The PDK used here is ASAP7 with modified .lib files: the timing, capacitance and power values were changed, while the .lef, .gds and wire RC files are unchanged. All results below are for the modified .lib, and differ from what the original PDK gives.

===== src/rtl/dsp_fetch_pkg.sv =====
// Shared constants and state encoding for the DSP fetch stage.
// Imported by dsp_fetch and dsp_fetch_hold.
package dsp_fetch_pkg;

  localparam int MEM_ADDR_LEN = 16;
  localparam int INSTR_LEN    = 16;

  typedef enum logic [1:0] {
    FETCH_IDLE     = 2'd0,
    FETCH_RUN      = 2'd1,
    FETCH_REDIRECT = 2'd2
  } fetch_state_e;

endpackage


===== src/rtl/dsp_fetch_hold.sv =====
// One-entry skid register for the fetch stage: parks a returning word
// while decode stalls and muxes it ahead of the live memory data.
module dsp_fetch_hold
  import dsp_fetch_pkg::*;
#(
  parameter int ADDR_WIDTH  = MEM_ADDR_LEN,
  parameter int INSTR_WIDTH = INSTR_LEN
) (
  input  logic                   clk,
  input  logic                   rst_n,
  input  logic                   capture,
  input  logic                   clear,
  input  logic                   live_valid,
  input  logic [INSTR_WIDTH-1:0] live_data,
  input  logic [ADDR_WIDTH-1:0]  live_pc,
  output logic                   out_valid,
  output logic [INSTR_WIDTH-1:0] out_data,
  output logic [ADDR_WIDTH-1:0]  out_pc
);

  logic                   hv_q, hv_d;
  logic [INSTR_WIDTH-1:0] hd_q, hd_d;
  logic [ADDR_WIDTH-1:0]  hp_q, hp_d;

  always_comb begin
    hv_d = hv_q;
    hd_d = hd_q;
    hp_d = hp_q;
    if (clear) begin
      hv_d = 1'b0;
    end else if (capture) begin
      hv_d = 1'b1;
      hd_d = live_data;
      hp_d = live_pc;
    end
  end

  always_ff @(posedge clk or negedge rst_n) begin
    if (!rst_n) begin
      hv_q <= 1'b0;
      hd_q <= '0;
      hp_q <= '0;
    end else begin
      hv_q <= hv_d;
      hd_q <= hd_d;
      hp_q <= hp_d;
    end
  end

  // Idle outputs read as zero rather than leaking stale memory data.
  always_comb begin
    out_valid = hv_q | live_valid;
    out_data  = '0;
    out_pc    = '0;
    if (hv_q) begin
      out_data = hd_q;
      out_pc   = hp_q;
    end else if (live_valid) begin
      out_data = live_data;
      out_pc   = live_pc;
    end
  end

endmodule


===== src/rtl/dsp_fetch.sv =====
// DSP core fetch stage: owns the PC, issues one synchronous imem read
// per cycle and presents instr/pc pairs to decode under stall.
module dsp_fetch
  import dsp_fetch_pkg::*;
#(
  parameter int                    ADDR_WIDTH  = MEM_ADDR_LEN,
  parameter int                    INSTR_WIDTH = INSTR_LEN,
  parameter logic [ADDR_WIDTH-1:0] RESET_ADDR  = '0
) (
  input  logic                   clk,
  input  logic                   rst_n,
  input  logic                   jump_flag,
  input  logic [ADDR_WIDTH-1:0]  jump_addr,
  input  logic                   stall,
  output logic                   imem_en,
  output logic [ADDR_WIDTH-1:0]  imem_addr,
  input  logic [INSTR_WIDTH-1:0] imem_data,
  output logic [INSTR_WIDTH-1:0] instr,
  output logic [ADDR_WIDTH-1:0]  instr_pc,
  output logic                   instr_valid,
  output logic                   flush
);

  localparam logic [ADDR_WIDTH-1:0] PC_ONE = ADDR_WIDTH'(1);

  fetch_state_e          state_q, state_d;
  logic [ADDR_WIDTH-1:0] pc_q, pc_d;
  logic                  pend_v_q, pend_v_d;
  logic [ADDR_WIDTH-1:0] pend_pc_q, pend_pc_d;
  logic                  flush_q, flush_d;

  logic issue;
  logic hold_cap;
  logic hold_clr;

  // A presented word that decode refuses blocks the next request.
  assign issue = (state_q != FETCH_IDLE) && !(stall && instr_valid);

  always_comb begin
    state_d   = state_q;
    pc_d      = pc_q;
    pend_v_d  = 1'b0;
    pend_pc_d = pend_pc_q;
    flush_d   = 1'b0;
    hold_cap  = 1'b0;
    hold_clr  = 1'b0;
    case (state_q)
      FETCH_IDLE: begin
        state_d = FETCH_RUN;
      end
      default: begin
        if (jump_flag == 1'b1) begin
          state_d  = FETCH_REDIRECT;
          pc_d     = jump_addr;
          flush_d  = 1'b1;
          hold_clr = 1'b1;
        end else begin
          state_d  = FETCH_RUN;
          hold_cap = stall && pend_v_q;
          hold_clr = !stall;
          if (issue) begin
            pc_d      = pc_q + PC_ONE;
            pend_v_d  = 1'b1;
            pend_pc_d = pc_q;
          end
        end
      end
    endcase
  end

  always_ff @(posedge clk or negedge rst_n) begin
    if (!rst_n) begin
      state_q   <= FETCH_IDLE;
      pc_q      <= RESET_ADDR;
      pend_v_q  <= 1'b0;
      pend_pc_q <= '0;
      flush_q   <= 1'b0;
    end else begin
      state_q   <= state_d;
      pc_q      <= pc_d;
      pend_v_q  <= pend_v_d;
      pend_pc_q <= pend_pc_d;
      flush_q   <= flush_d;
    end
  end

  dsp_fetch_hold #(
    .ADDR_WIDTH  (ADDR_WIDTH),
    .INSTR_WIDTH (INSTR_WIDTH)
  ) u_hold (
    .clk        (clk),
    .rst_n      (rst_n),
    .capture    (hold_cap),
    .clear      (hold_clr),
    .live_valid (pend_v_q),
    .live_data  (imem_data),
    .live_pc    (pend_pc_q),
    .out_valid  (instr_valid),
    .out_data   (instr),
    .out_pc     (instr_pc)
  );

  assign imem_en   = issue;
  assign imem_addr = pc_q;
  assign flush     = flush_q;

endmodule


===== config.mk =====
export PLATFORM = asap7
export DESIGN_NAME = dsp_fetch
export DESIGN_NICKNAME = d
export VERILOG_FILES = /design/src/rtl/dsp_fetch_pkg.sv /design/src/rtl/dsp_fetch_hold.sv /design/src/rtl/dsp_fetch.sv
export SDC_FILE = /design/constraint.sdc
export NUM_CORES = 1
export LEC_CHECK = 0
export BC_NLDM_LIB_FILES = /design/modified/asap7sc7p5t_AO_RVT_FF_nldm_211120.lib /design/modified/asap7sc7p5t_INVBUF_RVT_FF_nldm_220122.lib /design/modified/asap7sc7p5t_OA_RVT_FF_nldm_211120.lib /design/modified/asap7sc7p5t_SIMPLE_RVT_FF_nldm_211120.lib /design/modified/asap7sc7p5t_SEQ_RVT_FF_nldm_220123.lib
export CAP_MARGIN = 20
export CORE_ASPECT_RATIO = 1.75
export CORE_MARGIN = 1.5
export CORE_UTILIZATION = 63
export CORNER = BC
export DETAILED_ROUTE_END_ITERATION = 8
export DONT_BUFFER_PORTS = 1
export HOLD_SLACK_MARGIN = 12.0
export PLACE_DENSITY = 0.81
export SYNTH_ARGS = -nofsm -noshare
export SYNTH_HDL_FRONTEND = slang
export SYNTH_SLANG_ARGS = --single-unit
export TNS_END_PERCENT = 50

===== constraint.sdc =====
# times in ps, capacitances in fF
create_clock -name clk -period 310 [get_ports clk]
set_clock_uncertainty 10 [all_clocks]
set_input_delay 62 -clock clk [delete_from_list [all_inputs] [get_ports clk]]
set_output_delay 62 -clock clk [all_outputs]
set_load 2 [all_outputs]

===== asap7_excerpts/config.mk =====
# Excerpt of asap7/config.mk
# The design's config.mk overrides what is set with ?=.
export DONT_USE_CELLS          = *x1p*_ASAP7* *xp*_ASAP7*
export DONT_USE_CELLS          += SDF* ICG*
export IO_PLACER_H             ?= M4
export IO_PLACER_V             ?= M5
export MIN_ROUTING_LAYER       ?= M2
export MIN_CLK_ROUTING_LAYER   ?= M4
export MAX_ROUTING_LAYER       ?= M7

===== asap7_excerpts/tech.lef =====
# Excerpt of asap7/lef/asap7_tech_1x_201209.lef
LAYER M2
  TYPE ROUTING ;
  DIRECTION HORIZONTAL ;
  WIDTH 0.018 ;
  PITCH 0.045 0.036 ;
END M2
LAYER M3
  TYPE ROUTING ;
  DIRECTION VERTICAL ;
  PITCH 0.036 ;
  WIDTH 0.018 ;
END M3
LAYER M4
  TYPE ROUTING ;
  DIRECTION HORIZONTAL ;
  PITCH 0.048 ;
  WIDTH 0.024 ;
END M4
LAYER M5
  TYPE ROUTING ;
  DIRECTION VERTICAL ;
  PITCH 0.048 ;
  WIDTH 0.024 ;
END M5
LAYER M6
  TYPE ROUTING ;
  DIRECTION HORIZONTAL ;
  PITCH 0.064 ;
  WIDTH 0.032 ;
END M6
LAYER M7
  TYPE ROUTING ;
  DIRECTION VERTICAL ;
  PITCH 0.064 ;
  WIDTH 0.032 ;
  TYPE ROUTING ;
  DIRECTION VERTICAL ;
END M7
# Excerpt of asap7/lef/asap7sc7p5t_28_R_1x_220121a.lef
SITE asap7sc7p5t
  CLASS CORE ;
  SIZE 0.054 BY 0.270 ;
END asap7sc7p5t

===== asap7_excerpts/setRC.tcl =====
# Excerpt of asap7/setRC.tcl
# kohm/um and fF/um, for estimates until the routed wires are extracted.
set_layer_rc -layer M2 -resistance 4.62311E-02 -capacitance 1.84542E-01
set_layer_rc -layer M3 -resistance 3.63251E-02 -capacitance 1.53955E-01
set_layer_rc -layer M4 -resistance 2.03083E-02 -capacitance 1.89434E-01
set_layer_rc -layer M5 -resistance 1.93005E-02 -capacitance 1.71593E-01
set_layer_rc -layer M6 -resistance 1.18619E-02 -capacitance 1.76146E-01
set_layer_rc -layer M7 -resistance 1.25311E-02 -capacitance 1.47030E-01
set_wire_rc -signal -resistance 3.23151E-02 -capacitance 1.73323E-01
set_wire_rc -clock -resistance 5.13971E-02 -capacitance 1.44549E-01

===== asap7_excerpts/modified/cells.lib =====
/* modified .lib: these are not the original PDK's values */
/* Excerpt of the modified library that the flow read. Cells: for some kinds of gate, the type with
   the most instances after synthesis of run 1. It also covers part of the worst setup path after
   layout of run 1. Some of that path's arcs have their delay table, with only the index points near
   the path's slews and loads. Where several tables fit an arc's edges, the slowest sets its delay;
   tables that set no delay on this path are left out. The other tables are samples, cut to their
   first index points. Units and nominal conditions, the same in each file, are given once. Other
   cells, attributes and tables are omitted. */
/* /design/modified/asap7sc7p5t_AO_RVT_FF_nldm_211120.lib (modified) */
library (asap7sc7p5t_AO_RVT_FF_nldm_211120) {
  delay_model : table_lookup;
  capacitive_load_unit (1,ff);
  leakage_power_unit : "1pW";
  time_unit : "1ps";
  voltage_unit : "1V";
  nom_voltage : 0.77;
  lu_table_template (delay_template_7x7_x1) {
    variable_1 : input_net_transition;
    variable_2 : total_output_net_capacitance;
  }
  power_lut_template (power_template_7x7_x1) {
    variable_1 : input_transition_time;
    variable_2 : total_output_net_capacitance;
  }
  cell (AOI21x1_ASAP7_75t_R) {
    area : 0.11664;
    leakage_power () {
      value : 141.387;
    }
    pin (Y) {
      direction : output;
      function : "(!A1 * !B) + (!A2 * !B)";
      max_capacitance : 23.04;
      timing () {
        related_pin : "A1";
        timing_sense : negative_unate;
        timing_type : combinational;
        cell_rise (delay_template_7x7_x1) {
          index_1 ("5, 10, 20");
          index_2 ("0.36, 0.72, 1.44");
          values ( \
            "3.5212, 4.13258, 5.29746", \
            "4.07593, 4.75559, 5.94065", \
            "4.83488, 5.61748, 7.01469" \
          );
        }
      }
      internal_power () {
        related_pin : "B";
        when : "(!A1 * !A2)";
        rise_power (power_template_7x7_x1) {
          index_1 ("5, 10, 20");
          index_2 ("0.36, 0.72, 1.44");
          values ( \
            "0.464464, 0.471302, 0.478409", \
            "0.456648, 0.460441, 0.467134", \
            "0.462718, 0.464075, 0.46651" \
          );
        }
      }
    }
    pin (A1) {
      direction : input;
      capacitance : 1.05382;
    }
    pin (A2) {
      direction : input;
      capacitance : 0.926304;
    }
    pin (B) {
      direction : input;
      capacitance : 1.05538;
    }
  }
}
/* /design/modified/asap7sc7p5t_INVBUF_RVT_FF_nldm_220122.lib (modified) */
library (asap7sc7p5t_INVBUF_RVT_FF_nldm_211120) {
  lu_table_template (delay_template_7x7_x1) {
    variable_1 : input_net_transition;
    variable_2 : total_output_net_capacitance;
  }
  cell (BUFx2_ASAP7_75t_R) {
    area : 0.0729;
    leakage_power () {
      value : 176.567;
    }
    pin (Y) {
      direction : output;
      function : "A";
      max_capacitance : 92.16;
      timing () {
        related_pin : "A";
        timing_sense : positive_unate;
        timing_type : combinational;
        cell_rise (delay_template_7x7_x1) {
          index_1 ("5, 10, 20");
          index_2 ("1.44, 2.88");
          values ( \
            "14.1163, 16.6604", \
            "15.8125, 18.3501", \
            "18.8185, 21.3402" \
          );
        }
      }
    }
    pin (A) {
      direction : input;
      capacitance : 0.559731;
    }
  }
  cell (INVx1_ASAP7_75t_R) {
    area : 0.04374;
    leakage_power () {
      value : 56.0999;
    }
    pin (Y) {
      direction : output;
      function : "!A";
      max_capacitance : 46.08;
      timing () {
        related_pin : "A";
        timing_sense : negative_unate;
        timing_type : combinational;
        cell_fall (delay_template_7x7_x1) {
          index_1 ("20, 40, 80");
          index_2 ("11.52, 23.04, 46.08");
          values ( \
            "21.6943, 38.4526, 71.9347", \
            "25.7713, 42.5072, 75.9314", \
            "33.4121, 50.4735, 84.2102" \
          );
        }
      }
    }
    pin (A) {
      direction : input;
      capacitance : 0.608507;
    }
  }
}
/* /design/modified/asap7sc7p5t_OA_RVT_FF_nldm_211120.lib (modified) */
library (asap7sc7p5t_OA_RVT_FF_nldm_211120) {
  lu_table_template (delay_template_7x7_x1) {
    variable_1 : input_net_transition;
    variable_2 : total_output_net_capacitance;
  }
  cell (OAI21x1_ASAP7_75t_R) {
    area : 0.11664;
    leakage_power () {
      value : 210.622;
    }
    pin (Y) {
      direction : output;
      function : "(!A1 * !A2) + (!B)";
      max_capacitance : 46.08;
      timing () {
        related_pin : "B";
        timing_sense : negative_unate;
        timing_type : combinational;
        when : "(!A1 * A2)";
        cell_rise (delay_template_7x7_x1) {
          index_1 ("10, 20, 40");
          index_2 ("1.44, 2.88");
          values ( \
            "5.9451, 7.76325", \
            "7.8012, 10.1767", \
            "10.3213, 13.5616" \
          );
        }
      }
    }
    pin (A1) {
      direction : input;
      capacitance : 1.32595;
    }
    pin (A2) {
      direction : input;
      capacitance : 1.15444;
    }
    pin (B) {
      direction : input;
      capacitance : 1.47541;
    }
  }
}
/* /design/modified/asap7sc7p5t_SIMPLE_RVT_FF_nldm_211120.lib (modified) */
library (asap7sc7p5t_SIMPLE_RVT_FF_nldm_250407) {
  lu_table_template (delay_template_7x7) {
    variable_1 : input_net_transition;
    variable_2 : total_output_net_capacitance;
  }
  power_lut_template (power_template_7x7) {
    variable_1 : input_transition_time;
    variable_2 : total_output_net_capacitance;
  }
  cell (AND2x2_ASAP7_75t_R) {
    area : 0.08748;
    cell_leakage_power : 267.771;
    leakage_power () {
      value : 267.771;
    }
    pin (Y) {
      direction : output;
      function : "(A * B)";
      max_capacitance : 92.16;
      timing () {
        related_pin : "A";
        timing_sense : positive_unate;
        timing_type : combinational;
        cell_rise (delay_template_7x7) {
          index_1 ("5, 10, 20");
          index_2 ("1.44, 2.88");
          values ( \
            "8.79588, 10.302", \
            "9.38298, 10.8877", \
            "10.4308, 11.9434" \
          );
        }
      }
      internal_power () {
        related_pin : "B";
        rise_power (power_template_7x7) {
          index_1 ("5, 10, 20");
          index_2 ("1.44, 2.88");
          values ( \
            "0.704518, 0.728045", \
            "0.693865, 0.71443", \
            "0.680459, 0.693178" \
          );
        }
      }
    }
    pin (A) {
      direction : input;
      capacitance : 0.542906;
    }
    pin (B) {
      direction : input;
      capacitance : 0.553931;
    }
  }
  cell (NAND2x1_ASAP7_75t_R) {
    area : 0.08748;
    cell_leakage_power : 197.162;
    leakage_power () {
      value : 197.162;
    }
    pin (Y) {
      direction : output;
      function : "(!A) + (!B)";
      max_capacitance : 46.08;
      timing () {
        related_pin : "A";
        timing_sense : negative_unate;
        timing_type : combinational;
        cell_rise (delay_template_7x7) {
          index_1 ("5, 10");
          index_2 ("0.72, 1.44");
          values ( \
            "5.73866, 7.22033", \
            "6.95155, 8.44207" \
          );
        }
      }
    }
    pin (A) {
      direction : input;
      capacitance : 1.18688;
    }
    pin (B) {
      direction : input;
      capacitance : 1.1886;
    }
  }
  cell (NOR3x1_ASAP7_75t_R) {
    area : 0.16038;
    cell_leakage_power : 100.367;
    leakage_power () {
      value : 100.367;
    }
    pin (Y) {
      direction : output;
      function : "(!A * !B * !C)";
      max_capacitance : 46.08;
      timing () {
        related_pin : "A";
        timing_sense : negative_unate;
        timing_type : combinational;
        cell_rise (delay_template_7x7) {
          index_1 ("5, 10, 20");
          index_2 ("0.72, 1.44");
          values ( \
            "7.07303, 9.24921", \
            "8.50955, 10.7149", \
            "10.3245, 13.2275" \
          );
        }
      }
    }
    pin (A) {
      direction : input;
      capacitance : 1.66487;
    }
    pin (B) {
      direction : input;
      capacitance : 1.61993;
    }
    pin (C) {
      direction : input;
      capacitance : 1.57435;
    }
  }
  cell (OR3x1_ASAP7_75t_R) {
    area : 0.08748;
    cell_leakage_power : 117.947;
    leakage_power () {
      value : 117.947;
    }
    pin (Y) {
      direction : output;
      function : "(A) + (B) + (C)";
      max_capacitance : 46.08;
      timing () {
        related_pin : "C";
        timing_sense : positive_unate;
        timing_type : combinational;
        cell_fall (delay_template_7x7) {
          index_1 ("40, 80");
          index_2 ("1.44, 2.88, 5.76");
          values ( \
            "28.3506, 32.8653, 40.5877", \
            "32.5638, 37.2114, 45.1006" \
          );
        }
      }
    }
    pin (A) {
      direction : input;
      capacitance : 0.647158;
    }
    pin (B) {
      direction : input;
      capacitance : 0.607055;
    }
    pin (C) {
      direction : input;
      capacitance : 0.639805;
    }
  }
  cell (TIEHIx1_ASAP7_75t_R) {
    area : 0.04374;
    cell_leakage_power : 1.60861;
    leakage_power () {
      value : 1.60861;
    }
    pin (H) {
      direction : output;
      function : "1";
    }
  }
}
/* /design/modified/asap7sc7p5t_SEQ_RVT_FF_nldm_220123.lib (modified) */
library (asap7sc7p5t_SEQ_RVT_FF_nldm_220123) {
  lu_table_template (delay_template_7x7) {
    variable_1 : input_net_transition;
    variable_2 : total_output_net_capacitance;
  }
  power_lut_template (passive_power_template_7x1) {
    variable_1 : input_transition_time;
  }
  cell (DFFASRHQNx1_ASAP7_75t_R) {
    area : 0.37908;
    leakage_power () {
      value : 265.033;
    }
    pin (QN) {
      direction : output;
      function : "IQN";
      max_capacitance : 46.08;
      timing () {
        related_pin : "CLK";
        timing_sense : non_unate;
        timing_type : rising_edge;
        cell_rise (delay_template_7x7) {
          index_1 ("10, 20");
          index_2 ("5.76, 11.52, 23.04");
          values ( \
            "48.883, 62.908, 89.0179", \
            "51.1871, 65.2068, 91.3172" \
          );
        }
      }
    }
    pin (CLK) {
      direction : input;
      capacitance : 0.523278;
      internal_power () {
        when : "(!D * !RESETN * !SETN * !QN)";
        rise_power (passive_power_template_7x1) {
          index_1 ("5, 10");
          values ( \
            "0.511785, 0.50438" \
          );
        }
      }
    }
    pin (D) {
      direction : input;
      capacitance : 0.648366;
    }
    pin (RESETN) {
      direction : input;
      capacitance : 0.835025;
    }
    pin (SETN) {
      direction : input;
      capacitance : 1.21104;
    }
    ff (IQN,IQNN) {
      clear : "!SETN";
      clocked_on : "CLK";
      next_state : "!D";
      preset : "!RESETN";
    }
  }
}

(results with the modified .lib)
==> Word-level counts from Yosys, hierarchy flattened <==
Cells that the tools add are included.
{ "totals": {"elab_cells": 44, "output_inout_bits": 51, "regBits": 69} }
{ "classes": {"mux": 19, "n_addsub": 1, "reduce_logical": 12, "n_bitwise": 4} }
{ "op_table": {"columns": ["operator", "count"], "rows": [
  ["$mux 16", 6],
  ["$add 16x1->16 const B", 1],
  ["$mux 1", 11],
  ["$reduce_bool 2->1", 3],
  ["$mux 2", 2],
  ["$reduce_and 2->1", 2],
  ["$logic_and 1x1->1", 3],
  ["$not 1->1", 3],
  ["$reduce_and 3->1", 1],
  ["$logic_not 1->1", 2],
  ["$logic_not 2->1", 1],
  ["$or 1x1->1", 1]
]} }

==> Logic depth before layout (Yosys ltp) <==
Gate-level depths: netlist of run 1.
{ "depth": {"ltp_word": 7, "ltp_mapped": 10, "depth_no_buf": 6} }

==> By module <==
Synthesis of run 1 repeated with hierarchy kept, for this count alone.
{ "hier_totals": {"cells_unflattened": 389, "area_unflattened_um2": 54.617} }
{ "by_module_without_submodules": {"columns": ["mod", "n_inst", "cells_per_inst", "area_each_um2"], "rows": [
  ["dsp_fetch", 1, 205, 28.169],
  ["dsp_fetch_hold", 1, 184, 26.448]
]} }

==> Worst setup path after synthesis of run 1 <==
OpenSTA, ideal clock, no wires.
{ "synth_timing": {"path_kind": "register to output", "from": "register u_hold.hv_q", "to": "output port instr[0]", "setup_slack_ps": 98.0, "path_stages_with_launch": 6, "arrival_time_ps": 140.0, "cell_sequence": "DFFASRHQNx1 > BUFx2 > INVx1 > BUFx2 > BUFx2 > AO22x1"} }
{ "synth_between": {"elab_chain_cells": 1} }
{ "synth_rtl": {"columns": ["item", "line_no", "text"], "rows": [
  ["start: declaration", "dsp_fetch_hold.sv:21", "logic hv_q, hv_d;"],
  ["start signal: assignment", "dsp_fetch_hold.sv:44", "hv_q <= hv_d;"],
  ["$mux 16", "dsp_fetch_hold.sv:55", "if (hv_q) begin"],
  ["end: declaration", "dsp_fetch.sv:18", "output logic [INSTR_WIDTH-1:0] instr,"]
]} }
No other way between the ends.

==> Worst setup path after layout of run 1 <==
{ "layout_timing": {"from": "register u_hold.hv_q", "to": "output port instr_pc[8]"} }
{ "layout_between": {"elab_chain_cells": 1} }
{ "layout_rtl": {"columns": ["item", "line_no", "text"], "rows": [
  ["$mux 16", "dsp_fetch_hold.sv:55", null],
  ["end: declaration", "dsp_fetch.sv:19", "output logic [ADDR_WIDTH-1:0] instr_pc,"]
]} }
No other way between the ends.

==> Use of the excerpt's cells after synthesis of run 1 <==
{ "synth_cell_usage": {"columns": ["cell", "count", "area_um2"], "rows": [
  ["DFFASRHQNx1", 68, 25.777],
  ["AND2x2", 56, 4.899],
  ["INVx1", 43, 1.881],
  ["AOI21x1", 36, 4.199],
  ["BUFx2", 21, 1.531],
  ["OAI21x1", 20, 2.333],
  ["OR3x1", 19, 1.662],
  ["NAND2x1", 9, 0.787],
  ["NOR3x1", 1, 0.160],
  ["TIEHIx1", 1, 0.044],
  ["types not in the excerpt (21)", 102, 11.300],
  ["total", 376, 54.573]
]} }

==> Worst setup path after layout of run 1, arc by arc <==
With extracted wires. A load is pins plus wire; the timer also models wire resistance, so a delay can differ from the table's value at that load.
{ "layout_launch": {"path_kind": "register to output", "launch_clk_at_ps": 51.1} }
{ "layout_path_arcs": {"columns": ["cell", "pins", "edges", "input_wire_delay_ps", "input_slew_ps", "load_fF", "arc_delay_ps"], "rows": [
  ["DFFASRHQNx1", "CLK -> QN", "rise -> rise", 0.0, 17.6, 10.53, 61.5],
  ["INVx1", "A -> Y", "rise -> fall", 1.6, 63.7, 19.85, 38.8],
  ["OR3x1", "C -> Y", "fall -> fall", 7.7, 76.5, 1.60, 32.7],
  ["OAI21x1", "B -> Y", "fall -> rise", 0.1, 14.9, 2.59, 8.4]
]} }
{ "layout_capture": {"arrival_time_ps": 202.4, "required_ps": 238.0, "setup_slack_ps": 35.6} }

(results with the modified .lib)
==> results of run 1 <==
[power by group through the flow]
stage	Clock, mW	Sequential (mW)	Combinational, mW
finish	0.269	0.712	0.305
detailed placement	0	0.724	0.280
floorplan	0	0.706	0.280
global route	0.280	0.718	0.321
CTS	0.270	0.712	0.305
global placement	0	0.721	0.276
[kinds of logic after synthesis]
logic type	after synthesis	share of synthesized area, %
and+or+nand+nor	112	18.9
AOI/OAI and AO/OA	125	26.5
other	1	0.0801
buffers and inverters	70	7.27
DFF	68	47.2
[through the flow]
| stage | hold slack [ps] | worst slack, ps | total power [mW] | utilization, % |
|---|---|---|---|---|
| global placement | 21.2 | 79.4 | 0.997 | 68.3 |
| global route | 12.0 | 28.7 | 1.32 | 73.5 |
| floorplan | 20.2 | 98.0 | 0.986 | - |
| finish | 13.0 | 35.6 | 1.29 | 73.5 |
| CTS | 12.1 | 37.1 | 1.29 | 73.1 |
| detailed placement | 21.5 | 78.0 | 1.00 | 68.3 |
[per-layer routing]
layer / vias up / GRT usage (%) / share of wire [%] / wire, um
M1: 1410 / - / - / -
M2: 2069 / 17.2 / 32 / 350
M3: 253 / 19.8 / 53 / 583
M4: 55 / 3.92 / 11 / 122
M5: 0 / 3.11 / 4.5 / 50
M6: 0 / 0 / 0 / 0
M7: - / 0 / 0 / 0
[critical path, cell delays in order (launching register included)]
cell         delay (ps)
DFFASRHQNx1          61
INVx1                39
OR3x1                33
OAI21x1               8
[registers in the layout (all words and copies together) (netlist names)]
register,flops
u_hold.hd_q,16
flush,1
u_hold.hp_q,16
pend_pc_q,16
imem_addr,16
pend_v_q,1
state_q,1
u_hold.hv_q,1
[placed cells by master (no fill, tap or decap), drive strengths merged, types with 2 or more instances in the layout]
cell type and count:
AO32 2, AOI22 7, AND3 4, AOI21 36
OR4 11, DFFASRHQN 68, TIEHI 68, OR3 20
OA211 5, AND2 56, INV 46, OR2 4
OA21 5, NAND2 10, OAI21 20, BUF 56
OR5 5, AO22 18, OAI22 4, AO21 25
[cell usage after synthesis]
cell type | n | area [um^2]
OR3x1 | 19 | 1.66
OA22x2 | 1 | 0.146
INVx1 | 43 | 1.88
NOR3x1 | 1 | 0.160
BUFx3 | 4 | 0.350
OA21x2 | 5 | 0.510
OR4x1 | 9 | 0.919
BUFx2 | 21 | 1.53
AO221x1 | 1 | 0.146
AOI21x1 | 36 | 4.20
AO32x1 | 2 | 0.233
NOR2x1 | 1 | 0.0875
OR4x2 | 2 | 0.233
OA211x2 | 5 | 0.583
AND2x2 | 56 | 4.90
TIEHIx1 | 1 | 0.0437
AND3x1 | 4 | 0.350
NAND2x1 | 9 | 0.787
AO21x1 | 25 | 2.19
AOI211x1 | 1 | 0.175
DFFASRHQNx1 | 68 | 25.8
OR5x1 | 5 | 0.583
OAI22x1 | 4 | 0.583
NAND2x2 | 1 | 0.146
OR3x4 | 1 | 0.131
INVx2 | 1 | 0.0583
AO22x1 | 18 | 2.36
AOI22x1 | 7 | 1.02
OAI21x1 | 20 | 2.33
OR2x2 | 4 | 0.350
BUFx6f | 1 | 0.146
[path summary, 6_finish.rpt]
path / to / slack (ps) / depth (start not counted)
max: instr_pc[8] / 36 / 3
min: imem_addr[3]$_DFFE_PN0P_ / 13 / 4
max reg2reg: u_hold.hp_q[12]$_DFFE_PN0P_ / 78 / 3
min reg2reg: pend_pc_q[10]$_DFFE_PN0P_ / 21 / 1
max in group asynchronous: u_hold.hp_q[1]$_DFFE_PN0P_ / 184 / 1
min in group asynchronous: u_hold.hp_q[12]$_DFFE_PN0P_ / 56 / 1
[what timing repair did]
| item | in CTS | in global routing |
|---|---|---|
| hold buffers | 36 | 5 |
| setup buffers | 0 | 0 |
| hold endpoints to repair | 100 | 5 |
[area by class of cell]
class / count / area [um^2] / share of cell area (%)
clock buffers: 13 / 1.30 / 2.07
clock inverters: 2 / 0.146 / 0.233
inverters: 44 / 1.94 / 3.09
multi-input cells: 237 / 24.8 / 39.5
flip-flops and latches: 68 / 25.8 / 41.1
well taps: 90 / 2.62 / 4.19
tie cells: 68 / 2.97 / 4.74
repair buffers: 43 / 3.16 / 5.05
==> reports/results.ini, run 1 <==
[outcome]
status = complete, no violations

[sta]
fmax_mhz = 3640
finalHoldViolCount = 0
fin_tns_setup_ps = 0
final.min_clock_period_ps = 274
slew_violations = 0
worst-slew-pin-transition_ps = 256
rsz0062_at_grt = false
slew_headroom_pct = 20.1
finalCritPeriodShare_pct = 88.5
setup_viol = 0

[power_and_ir_drop]
leakage_nw = 55.0
p_int_uw = 938
clockPowerShare_pct = 20.9
seqPwrFrac_pct = 55.4
p_switching_uw = 348
peakVddDrop_mv = 3.98
power_density_nw_per_um2 = 20500
netSwitchingFraction_pct = 27.1
pwr-share-comb_pct = 23.7

[detailed_routing]
antenna_left = 0
drtIter0Drc = 89
viasPerCell = 6.70
drt-total-wl_mm = 1.11
wl_per_cell_um = 1.96
drc = 0
first_pass_iters = 4
vias = 3787

[grt]
gr-usage-all-layers_pct = 9.06
grt_pass1_vias = 3613
grt_overflow = 0
grt_max_degree = 69
grt_pass1_wl_mm = 1.78

[floorplan]
ios = 87
coreArea_um2 = 85.3
die_x_um = 10.0
start_util_pct = 64.0
die_h_um = 15.3
num_rows = 45
dieArea_um2 = 154

[critical_path]
required_ps = 238
end_kind = primary output
startpoint = u_hold.hv_q$_DFFE_PN0P_
start_kind = flip-flop
reg2reg_from = pend_v_q$_DFF_PN0_
critPathArrivalTime_ps = 202
criticalPathCategory = reg -> out
critPathMaxFanout = 30

[run]
maxCapViolCount = 0

[place]
dpl.cell_count = 509
placedInstanceArea_um2 = 58.3
io_buffers = 0
gp_congestion = 0.547
dp_hpwl_um = 807

[layout]
final_cells = 565
areaGrowthSynthToFinish_pct = 14.9
fin_nets = 507
antenna_cells = 0
finalInstanceArea_um2 = 62.7
drive_above_1_share_pct = 28.2
fillCellCount = 450

[clock_network]
cts.reportedPaths.clkPinSlew_ps = 18
htreeDepth = 3
cts_buffer_depth = 2
clock-sinks = 68
tritoncts = built
cts_root_buf = BUFx4
cts_resized = 0
insertion_delay_ps = 52
numCtsBuffers = 9

[synthesis]
synth_seq_area_share_pct = 47.2
synth_seq_cells = 68
ys_warn_count = 1
synth.avg_cell_area_um2 = 0.145
synth_cell_type_count = 31
syn_area_um2 = 54.6
syn_inst = 376

[hold_path]
min_from = jump_addr[3]
hp-class = in -> reg

Note: power is estimated with default switching activity, not from simulation.
==> run 2, diff against run 1 <==
PLACE_DENSITY = not set   (was 0.81)
PLACE_DENSITY_LB_ADDON = 0.1   (was not set)
(results with the modified .lib)
==> reports/results.ini, run 2 (synthesis gave the netlist of run 1 again) <==
[place]
pre_cts_slack_ps = 79.0  ; +0.959 ps
dp_hpwl_um = 798  ; -1.2%
gp_congestion = 0.554  ; +1.3%
io_buffers = 0  ; unchanged

[hold_path]
hold_end = imem_addr[3]$_DFFE_PN0P_
min_path_cells = 4  ; unchanged
hp-class = in -> reg
min_from = jump_addr[3]

[run]
maxCapViolCount = 0  ; unchanged

[power_and_ir_drop]
leakage_nw = 55.2  ; +0.33%
power_mw = 1.30  ; +1.2%
peakVddDrop_mv = 4.03  ; +1.2%
power_density_nw_per_um2 = 20700  ; +1.0%

[floorplan]
dieArea_um2 = 154  ; unchanged
ios = 87  ; unchanged
die_x_um = 10.0  ; unchanged
coreArea_um2 = 85.3  ; unchanged
num_rows = 45  ; unchanged
start_util_pct = 64.0  ; unchanged
die_h_um = 15.3  ; unchanged

[detailed_routing]
wl_per_cell_um = 1.93  ; -1.6%
dr_wl_m3_um = 561  ; -3.8%
first_pass_iters = 4  ; unchanged
m2_length_um = 344  ; -1.7%
drt-total-wl_mm = 1.09  ; -1.6%
vias = 3811  ; +0.63%
drc = 0  ; unchanged
antenna_left = 0  ; unchanged
drtIter0Drc = 107  ; +20%
viasPerCell = 6.75  ; +0.63%
wl_m4_um = 132  ; +8.2%

[clock_network]
htreeDepth = 3  ; unchanged
cts.reportedPaths.clkPinSlew_ps = 17  ; about the same
cts_buffer_depth = 2  ; unchanged
tritoncts = built
insertion_delay_ps = 51  ; about the same
clock-sinks = 68  ; unchanged
cts_resized = 0  ; unchanged
numCtsBuffers = 9  ; unchanged
cts_root_buf = BUFx4

[sta]
finalCritPeriodShare_pct = 89.7  ; +1.2 points
final.min_clock_period_ps = 278  ; +3.63 ps
fin_tns_setup_ps = 0  ; unchanged
fin_ws_ps = 32.0  ; -3.63 ps
slew_headroom_pct = 17.7  ; -2.4 points
setup_viol = 0  ; unchanged
slew_violations = 0  ; unchanged
worst-slew-pin-transition_ps = 263  ; +7.73 ps
fmax_mhz = 3600  ; -1.3%
finalHoldViolCount = 0  ; unchanged
rsz0062_at_grt = false

[critical_path]
slowest_delay_ps = 65  ; +3 ps
start_kind = flip-flop
crit_slowest_cell = DFFASRHQNx1
worstPathCellList = INVx1 -> OR3x1 -> OAI21x1
r2r-end = u_hold.hp_q[12]$_DFFE_PN0P_
reg2reg_from = pend_v_q$_DFF_PN0_
required_ps = 238  ; about the same
r2r_setup_slack_ps = 78  ; about the same
critPathArrivalTime_ps = 206  ; +4 ps
end_kind = primary output
criticalPathCategory = reg -> out
critPathMaxFanout = 30  ; unchanged
reg2reg_depth = 3  ; unchanged

[layout]
fin_nets = 507  ; unchanged
fillCellCount = 461  ; +2.4%
drive_above_1_share_pct = 28.2  ; unchanged
areaGrowthSynthToFinish_pct = 15.1
mostFrequentLayoutCells = 68 x DFFASRHQNx1, 68 x TIEHIx1, 56 x AND2x2
antenna_cells = 0  ; unchanged

[grt]
grt_overflow = 0  ; unchanged
grt_pass1_wl_mm = 1.76  ; -0.96%
grt_pass1_vias = 3629  ; +0.44%
gr-usage-all-layers_pct = 8.92  ; -0.13 points
grt_max_degree = 69  ; unchanged

[outcome]
status = complete, no violations

run 2: through the flow:
step                      hold slack [ps]  std cells  utilization, %  area, um^2
final                                14.8        565            73.6        62.8
after global routing                 12.3        565            73.6        62.8
after CTS                            12.3        560            73.2        62.4
after detailed placement             21.7        509            68.3        58.3
after global placement               21.3        509            68.3        58.3
after floorplan                      20.2        443               -        57.5
run 2: how the worst max path moves through the flow:
| stage | start | to | slack (ps) | depth (start not counted) |
|---|---|---|---|---|
| final | u_hold.hv_q$_DFFE_PN0P_ | instr_pc[10] | 32 | 3 |
| after global routing | u_hold.hv_q$_DFFE_PN0P_ | instr_pc[10] | 24 | 3 |
| after CTS | u_hold.hv_q$_DFFE_PN0P_ | instr_pc[10] | 34 | 3 |
| after detailed placement | jump_flag | imem_addr[10]$_DFFE_PN0P_ | 79 | 6 |
| after global placement | jump_flag | imem_addr[10]$_DFFE_PN0P_ | 81 | 6 |
| after floorplan | u_hold.hv_q$_DFFE_PN0P_ | instr[0] | 98 | 5 |
run 2: cell type report:
| class | instances | area [um^2] | share of cell area [%] |
|---|---|---|---|
| tie | 68 | 2.97 | 4.74 |
| multi-input combinational | 237 | 24.8 | 39.5 |
| timing repair buffer | 43 | 3.16 | 5.04 |
| sequential | 68 | 25.8 | 41.0 |
| inverter | 44 | 1.94 | 3.09 |
| clock buffer | 14 | 1.46 | 2.32 |
| tap | 90 | 2.62 | 4.18 |
| clock inverter | 1 | 0.0729 | 0.116 |
run 2: critical path: cells and delay by family, from the launching register on:
| kind | cells | cell delay (ps) |
|---|---|---|
| and+or+nand+nor | 1 | 33 |
| AOI/OAI and AO/OA | 1 | 8 |
| DFF | 1 | 65 |
| buffers and inverters | 1 | 41 |
run 2: what timing repair did:
action | in CTS | in global routing
hold endpoints to repair | 100 | 5
setup buffers | 0 | 0
hold buffers | 36 | 5
run 2: layer usage:
layer  global-route usage [%]  share of wire [%]  vias to the layer above
M7                          0                  0                        -
M6                          0                  0                        0
M5                       3.03                4.6                        0
M4                       3.60                 12                       56
M3                       19.2                 52                      287
M2                       17.6                 32                     2058
M1                          -                  -                     1410
run 2: report_power, final:
group / switching [mW] / leakage, nW / total [mW] / internal [mW]
Combinational: 0.152 / 41.6 / 0.304 / 0.152
Sequential: 0.0815 / 11.4 / 0.713 / 0.631
Clock: 0.114 / 2.27 / 0.284 / 0.170
Total: 0.348 / 55.2 / 1.30 / 0.954
==> run 3, diff against run 2 <==
CELL_PAD_IN_SITES_DETAIL_PLACEMENT = 1   (was not set)
CELL_PAD_IN_SITES_GLOBAL_PLACEMENT = 1   (was not set)
CORE_UTILIZATION = 54   (was 63)
(results with the modified .lib)
==> reports/results.ini, run 3 (synthesis gave the netlist of run 1 again) <==
[clock_network]
numCtsBuffers = 9  ; unchanged
tritoncts = built
post-cts-setup-buffer-count = 0  ; unchanged
cts_root_buf = BUFx4
cts.reportedPaths.clkPinSlew_ps = 19  ; +2 ps
cts_resized = 0  ; unchanged
htreeDepth = 3  ; unchanged
cts_buffer_depth = 2  ; unchanged
clock-sinks = 68  ; unchanged
insertion_delay_ps = 51  ; about the same

[sta]
fmax_mhz = 3860  ; +7.3%
setup_viol = 0  ; unchanged
finalCritPeriodShare_pct = 83.5  ; -6.1 points
final.min_clock_period_ps = 259  ; -19.0 ps
fin_tns_setup_ps = 0  ; unchanged
worst-slew-pin-transition_ps = 256  ; -7.73 ps
slew_headroom_pct = 20.1  ; +2.4 points
finalHoldViolCount = 0  ; unchanged
rsz0062_at_grt = false
slew_violations = 0  ; unchanged

[detailed_routing]
drt-total-wl_mm = 1.25  ; +15%
drtIter0Drc = 105  ; -1.9%
vias = 3884  ; +1.9%
first_pass_iters = 4  ; unchanged
viasPerCell = 6.72  ; -0.38%
antenna_left = 0  ; unchanged
drc = 0  ; unchanged
wl_per_cell_um = 2.17  ; +13%

[power_and_ir_drop]
peakVddDrop_mv = 3.83  ; -4.8%
leakage_nw = 55.6  ; +0.66%
power_density_nw_per_um2 = 20200  ; -2.3%

[floorplan]
start_util_pct = 55.7  ; -8.3 points
num_rows = 48  ; +6.7%
die_x_um = 10.6  ; +5.6%
coreArea_um2 = 98.0  ; +15%
ios = 87  ; unchanged
die_h_um = 16.3  ; +6.4%
dieArea_um2 = 173  ; +12%

[run]
maxCapViolCount = 0  ; unchanged

[critical_path]
path_buf_inv = 1  ; unchanged
reg2reg_from = imem_addr[2]$_DFFE_PN0P_
r2r-end = imem_addr[15]$_DFFE_PN0P_
worstPathCellList = NAND2x2 -> AO21x1 -> INVx1
r2r_setup_slack_ps = 81  ; +3 ps
cp.depth = 3  ; unchanged
reg2reg_depth = 4  ; +1
start_kind = flip-flop
crit_slowest_cell = DFFASRHQNx1
slowest_delay_ps = 72  ; +7 ps
critPathArrivalTime_ps = 187  ; -19 ps
required_ps = 238  ; about the same
critPathTopFamily = flip-flops
end_kind = primary output
criticalPathCategory = reg -> out
critPathMaxFanout = 17  ; -43%
startpoint = pend_v_q$_DFF_PN0_

[place]
gp_congestion = 0.544  ; -1.8%
dp_hpwl_um = 868  ; +8.8%
io_buffers = 0  ; unchanged
dpl.cell_count = 515  ; +1.2%

[grt]
grt_max_degree = 69  ; unchanged
grt_pass1_vias = 3861  ; +6.4%
grt_overflow = 0  ; unchanged
grt_pass1_wl_mm = 1.94  ; +10%
gr-usage-all-layers_pct = 8.90  ; -0.028 points

[hold_path]
hp-class = in -> reg
hold_end = u_hold.hd_q[5]$_DFFE_PN0P_
min_from = imem_data[5]
min_path_cells = 3  ; -1

[layout]
drive_above_1_share_pct = 29.3  ; +1.0 points
final_cells = 578  ; +2.3%
areaGrowthSynthToFinish_pct = 16.0
antenna_cells = 0  ; unchanged
fin_nets = 513  ; +1.2%
finalCoreUtilization_pct = 64.6  ; -9.0 points
mostFrequentLayoutCells = 68 x DFFASRHQNx1, 68 x TIEHIx1, 56 x AND2x2

[outcome]
status = complete, no violations

==> run 3: cell types whose count changed in the layout (fill, tap and decap cells not counted) <==
cell / before / now
INVx3: 1 / 5
BUFx2: 42 / 48
BUFx4f: 4 / 0
INVx4: 0 / 1
==> run 3: layer usage <==
metal / track usage [%] / wire (um) / vias to the layer above
M7: 0 / 0 / -
M6: 0 / 0 / 0
M5: 3.70 / 69 / 0
M4: 4.29 / 138 / 54
M3: 19.5 / 660 / 246
M2: 15.9 / 386 / 2161
M1: - / - / 1423
==> run 3: where the power goes <==
group          switching (mW)  internal [mW]
registers              0.0803          0.631
logic                   0.157          0.157
clock network           0.124          0.133
==> run 3: worst reg2reg max path, stage by stage, from the launching register on <==
cell and delay [ps]:
DFFASRHQNx1 47, OR4x2 55, OR5x1 56, OR5x1 36
OA211x2 22
==> run 3: layout make-up <==
cell class | count | area [um^2]
Sequential cell | 68 | 25.8
Clock inverter | 6 | 0.452
Tie cell | 68 | 2.97
Clock buffer | 10 | 0.991
Timing Repair Buffer | 49 | 3.60
Fill cell | 767 | 34.7
Inverter | 44 | 1.94
Tap cell | 96 | 2.80
Multi-Input combinational cell | 237 | 24.8
==> run 3: how the worst max path moves through the flow <==
stage / slack [ps] / endpoint
after CTS: 50 / imem_en
after floorplan: 98 / instr[0]
after detailed placement: 79 / imem_addr[10]$_DFFE_PN0P_
final: 51 / imem_en
after global routing: 41 / imem_en
after global placement: 80 / imem_addr[10]$_DFFE_PN0P_
==> run 3: what timing repair did <==
item,in CTS,in global routing
endpoints found under the setup margin,0,0
hold buffers,46,1
hold endpoints to repair,100,1
==> run 3: stage by stage <==
stage          power, mW  hold slack [ps]  worst slack [ps]  cell area (um^2)
2_1_floorplan      0.986             20.2              98.0              57.5
3_3_place_gp       0.999             21.3              80.4              58.5
5_1_grt             1.31             12.4              41.4              63.3
3_5_place_dp        1.01             21.7              79.1              58.5
4_1_cts             1.28             12.7              50.1              63.2
6_report            1.28             15.8              51.0              63.3
